## config.mk

```make
export PLATFORM = ihp-sg13g2
export DESIGN_NAME = reg_id_exe_pipe
export DESIGN_NICKNAME = d
export VERILOG_FILES = /design/src/rtl/reg_id_exe_pipe.sv
export SDC_FILE = /design/constraint.sdc
export NUM_CORES = 1
export LEC_CHECK = 0
export BUFFER_PORTS_ARGS = -buffer_cell sg13g2_buf_2
export CORE_ASPECT_RATIO = 1.25
export CORE_MARGIN = 25
export CORE_UTILIZATION = 40
export CTS_CLUSTER_DIAMETER = 60
export CTS_CLUSTER_SIZE = 5
export DETAILED_ROUTE_END_ITERATION = 8
export PLACE_DENSITY = 0.73
export SLEW_MARGIN = 20
export SYNTH_ARGS = -nofsm -noshare
export SYNTH_HDL_FRONTEND = slang
export SYNTH_SLANG_ARGS = --single-unit
export TNS_END_PERCENT = 5
```

## constraint.sdc

```tcl
create_clock -name CLK -period 1.6 [get_ports CLK]
set_input_delay 0.08 -clock CLK [delete_from_list [all_inputs] [get_ports CLK]]
set_output_delay 0.08 -clock CLK [all_outputs]
set_load 0.05 [all_outputs]
```

## src/rtl/reg_id_exe_pipe.sv

```systemverilog
// reg_id_exe_pipe: ID/EX pipeline register with stall hold, flush and load-use bubble insertion,
// R-type ALU op resolution and a saturating bubble counter.
module reg_id_exe_pipe #(
    parameter int DATA_W     = 32,
    parameter int REG_W      = 5,
    parameter int PC_W       = 8,
    parameter int ALU_OP_W   = 6,
    parameter int EXE_W      = 4,
    parameter int MEM_W      = 3,
    parameter int WB_W       = 2,
    parameter int MEM_RD_BIT = 1,
    parameter int CNT_W      = 16
) (
    input  logic                CLK,
    input  logic                RST_N,
    input  logic                stall_in,
    input  logic                flush_in,
    input  logic                valid_in,
    input  logic [EXE_W-1:0]    control_exe_in,
    input  logic [MEM_W-1:0]    control_mem_in,
    input  logic [WB_W-1:0]     control_wb_in,
    input  logic [ALU_OP_W-1:0] alu_op_in,
    input  logic [PC_W-1:0]     pc_in,
    input  logic [DATA_W-1:0]   read_data_1_in,
    input  logic [DATA_W-1:0]   read_data_2_in,
    input  logic [DATA_W-1:0]   sign_extend_in,
    input  logic [REG_W-1:0]    rs_in,
    input  logic [REG_W-1:0]    rt_in,
    input  logic [REG_W-1:0]    rd_in,
    output logic                valid_out,
    output logic [EXE_W-1:0]    control_exe_out,
    output logic [MEM_W-1:0]    control_mem_out,
    output logic [WB_W-1:0]     control_wb_out,
    output logic [ALU_OP_W-1:0] alu_op_out,
    output logic [PC_W-1:0]     pc_out,
    output logic [DATA_W-1:0]   read_data_1_out,
    output logic [DATA_W-1:0]   read_data_2_out,
    output logic [DATA_W-1:0]   sign_extend_out,
    output logic [REG_W-1:0]    rs_out,
    output logic [REG_W-1:0]    rt_out,
    output logic [REG_W-1:0]    rd_out,
    output logic                hazard_stall,
    output logic [CNT_W-1:0]    bubble_count
);
    logic                bubble;
    logic [ALU_OP_W-1:0] alu_op_res;

    assign hazard_stall = valid_out & control_mem_out[MEM_RD_BIT] & valid_in & (rt_out != '0) &
                          ((rt_out == rs_in) | (rt_out == rt_in));
    assign bubble       = flush_in | hazard_stall;
    assign alu_op_res   = (alu_op_in != '0) ? alu_op_in : sign_extend_in[ALU_OP_W-1:0];

    always_ff @(posedge CLK or negedge RST_N) begin
        if (!RST_N) begin
            valid_out       <= 1'b0;
            control_exe_out <= '0;
            control_mem_out <= '0;
            control_wb_out  <= '0;
            alu_op_out      <= '0;
            pc_out          <= '0;
            read_data_1_out <= '0;
            read_data_2_out <= '0;
            sign_extend_out <= '0;
            rs_out          <= '0;
            rt_out          <= '0;
            rd_out          <= '0;
            bubble_count    <= '0;
        end else if (!stall_in) begin
            valid_out       <= valid_in & ~bubble;
            control_exe_out <= bubble ? '0 : control_exe_in;
            control_mem_out <= bubble ? '0 : control_mem_in;
            control_wb_out  <= bubble ? '0 : control_wb_in;
            alu_op_out      <= bubble ? '0 : alu_op_res;
            // datapath fields load even on a bubble so they stay deterministic
            pc_out          <= pc_in;
            read_data_1_out <= read_data_1_in;
            read_data_2_out <= read_data_2_in;
            sign_extend_out <= sign_extend_in;
            rs_out          <= rs_in;
            rt_out          <= rt_in;
            rd_out          <= rd_in;
            if (bubble && !(&bubble_count))
                bubble_count <= bubble_count + 1'b1;
        end
    end
endmodule

```

==> metrics.txt <==
Inst Count DP 744; clk slew on worst S/H paths 0.03 ns; worst slew pin tran 0.387 ns; TAP cells 0; simple logic cell fraction of the synthesized area 5.50%; Max-cap violations 0; row cnt 48; minimum clock period 1.52 ns; Syn Nets 559; pwr dens 664 nW/um2; Unique masters post-synth 27; main combinational cell family by area after synthesis multiplexers; crit path capture type register; total power 11,800 uW; All-Layer GR Usage 9.62%; Wirelength per Cell 36.5 um; Hold Fails Final Rpt 0; CTS tree built; hpwl dp 24,000 um; max-fanout violation count 1; most common cell in the netlist dfrbpq_1; CP Cell Sequence and3_2, nand2_2, nor4_2, nand4_1, nand3_1, xnor2_1; Detailed Route Iter0 Violations 340; Worst IR Drop VDD 0.00792 V; final std cells w/o fill 945; Largest stage delay, worst path 0.38 ns; Via Count 5,439; Max-Slew Margin vs Limit 84.6%; clock latency on the worst-skew pair 0.37 ns; Synth top cells by count 151 x dfrbpq_1, 121 x mux2_1, 20 x nand2_1; DRC 0; final period utilization 95.1%; largest net degree at the start of global routing 17; Final Max Slew Viols 0; vias in the first global route 5,767; CP max FO 6; final core occ 66.1%; die area 47,000 um2; Die Y-Extent 236 um; clock sinks 151; Initial Util 41.3%; Yosys warning count 1; Reg-to-Reg Start bubble_count[0]; Ports 291; gp weighted congestion 0.603; Worst Skew 0.00518 ns; FF+latch count, synth 151; status complete, but fails checks; Mapped Cells 420; final setup fails 0; CP Data Arrival Time 1.75 ns; Syn Area/Cell 26.5 um2; fmax 657 MHz; register area share after synthesis 66.6%; antenna violations before repair 0; grt ovf 0; top cells by area, synth dfrbpq_1 67%, mux2_1 20%, xnor2_1 1.6%; clock root buffer buf_8; first-pass GRT wire length 48,700 um; clk buf depth 3; Initial DRT Pass Iterations 5; CTS Buf Count 49; RSZ-0062 raised after global routing no; Worst Setup SP bubble_count[0]; IO Port Bufs 290; Final ANT Viol Nets 0; Via density 5.76; failing checks fanout limit; Setup CP Type reg -> reg; final setup TNS 0 ns; element type at the critical path start register; ys flop type dfrbpq_1; post-synth top area cell dfrbpq_1; drt total wl 34,500 um; n_diodes 0; core footprint 26,900 um2; ratio of cells with drive above 1 in the final layout 37.8%; XOR/XNOR Fraction of Synth Area 2.87%; HP Start stall_in; compound-cell area share of the yosys netlist 2.06%; die width 199 um; Area Growth Syn to Fin 60.0%; class of the tightest hold or removal check in -> reg; mapped cell area 11,100 um2; LEAKAGE 0.771 uW; top-area cell type share of the netlist area 66.6%; H-tree depth 5; Worst EP required 1.83 ns; critical path's slowest cell nand4_1; post-synthesis mux area share 19.8%; layout net count 1,077
-- where the power goes --
part	internal, uW	switching (uW)
clock	2980	1320
sequential	5500	182
combinational	736	1080
-- through the flow --
| stage | hold slack (ns) | setup WS [ns] | instance area, um2 |
|---|---|---|---|
| CTS | 0.00173 | 0.0571 | 17700 |
| floorplan | 0.177 | 0.236 | 11100 |
| finish | 0.0615 | 0.0780 | 17800 |
| detailed placement | 0.266 | 0.0596 | 13900 |
| global route | 0.0774 | 0.0212 | 17800 |
| global placement | 0.257 | 0.146 | 13900 |
-- cells in the final DEF, fill, tap and decap left out --
cell / n
a21oi_1: 7
a22oi_1: 1
and2_1: 3
and3_1: 1
and3_2: 1
buf_1: 47
buf_16: 16
buf_2: 300
buf_8: 35
dfrbpq_1: 151
dlygate4sd3_1: 140
inv_1: 23
mux2_1: 121
nand2_1: 20
nand2_2: 2
nand2b_1: 4
nand3_1: 7
nand4_1: 11
nor2_1: 5
nor2b_1: 1
nor3_1: 4
nor3_2: 2
nor4_1: 2
nor4_2: 1
o21ai_1: 17
or4_1: 1
xnor2_1: 12
xor2_1: 10
-- critical path, delay by kind of cell (launching register included) --
family	cells	cell delay, ns
simple gates	5	1.04
flops	1	0.23
xor+xnor	1	0.12
-- state kept, by name, indices dropped and copies added (netlist names) --
| register | count |
|---|---|
| alu_op_out | 6 |
| control_mem_out | 3 |
| control_exe_out | 4 |
| valid_out | 1 |
| sign_extend_out | 32 |
| control_wb_out | 2 |
| read_data_1_out | 32 |
| rt_out | 5 |
| read_data_2_out | 32 |
| rd_out | 5 |
| bubble_count | 16 |
| rs_out | 5 |
| pc_out | 8 |
-- cell type report --
cell class	instances	area, um2
Clock inverter	9	49.0
Inverter	14	76.2
Fill cell	1130	9130
Clock buffer	49	1500
Timing Repair Buffer	489	5400
Sequential cell	151	7400
Multi-Input combinational cell	233	3350
-- logic make-up after synthesis --
| kind of cell | after synthesis |
|---|---|
| flops | 151 |
| mux | 121 |
| simple gates | 65 |
| buf+inv | 36 |
| compound gates | 25 |
| xor+xnor | 22 |
-- routing by layer --
| layer | routed length, um | up-vias | GRT usage [%] |
|---|---|---|---|
| Metal2 | 19500 | 2644 | 26.3 |
| Metal1 | - | 2637 | - |
| Metal5 | 0 | - | 0 |
| Metal4 | 1570 | 0 | 0.759 |
| Metal3 | 13400 | 158 | 13.0 |
-- timing repair --
| action | CTS | global route |
|---|---|---|
| setup endpoints to repair | 0 | 15 |
| setup buffers | 0 | 3 |
| hold endpoints to repair | 135 | 2 |
| hold buffers | 139 | 1 |
| resized for setup | 0 | 0 |
-- worst paths after layout --
check,endpoint,cells past startpoint,slack (ns)
worst max-delay path,bubble_count[4],6,0.08
worst min-delay path,valid_out,4,0.06
worst max register to register,bubble_count[4],6,0.08
worst min register to register,bubble_count[9],1,0.29
max in group asynchronous,read_data_2_out[29],5,0.68
min in group asynchronous,pc_out[0],2,0.36
Power figures use the tool's default switching activity.
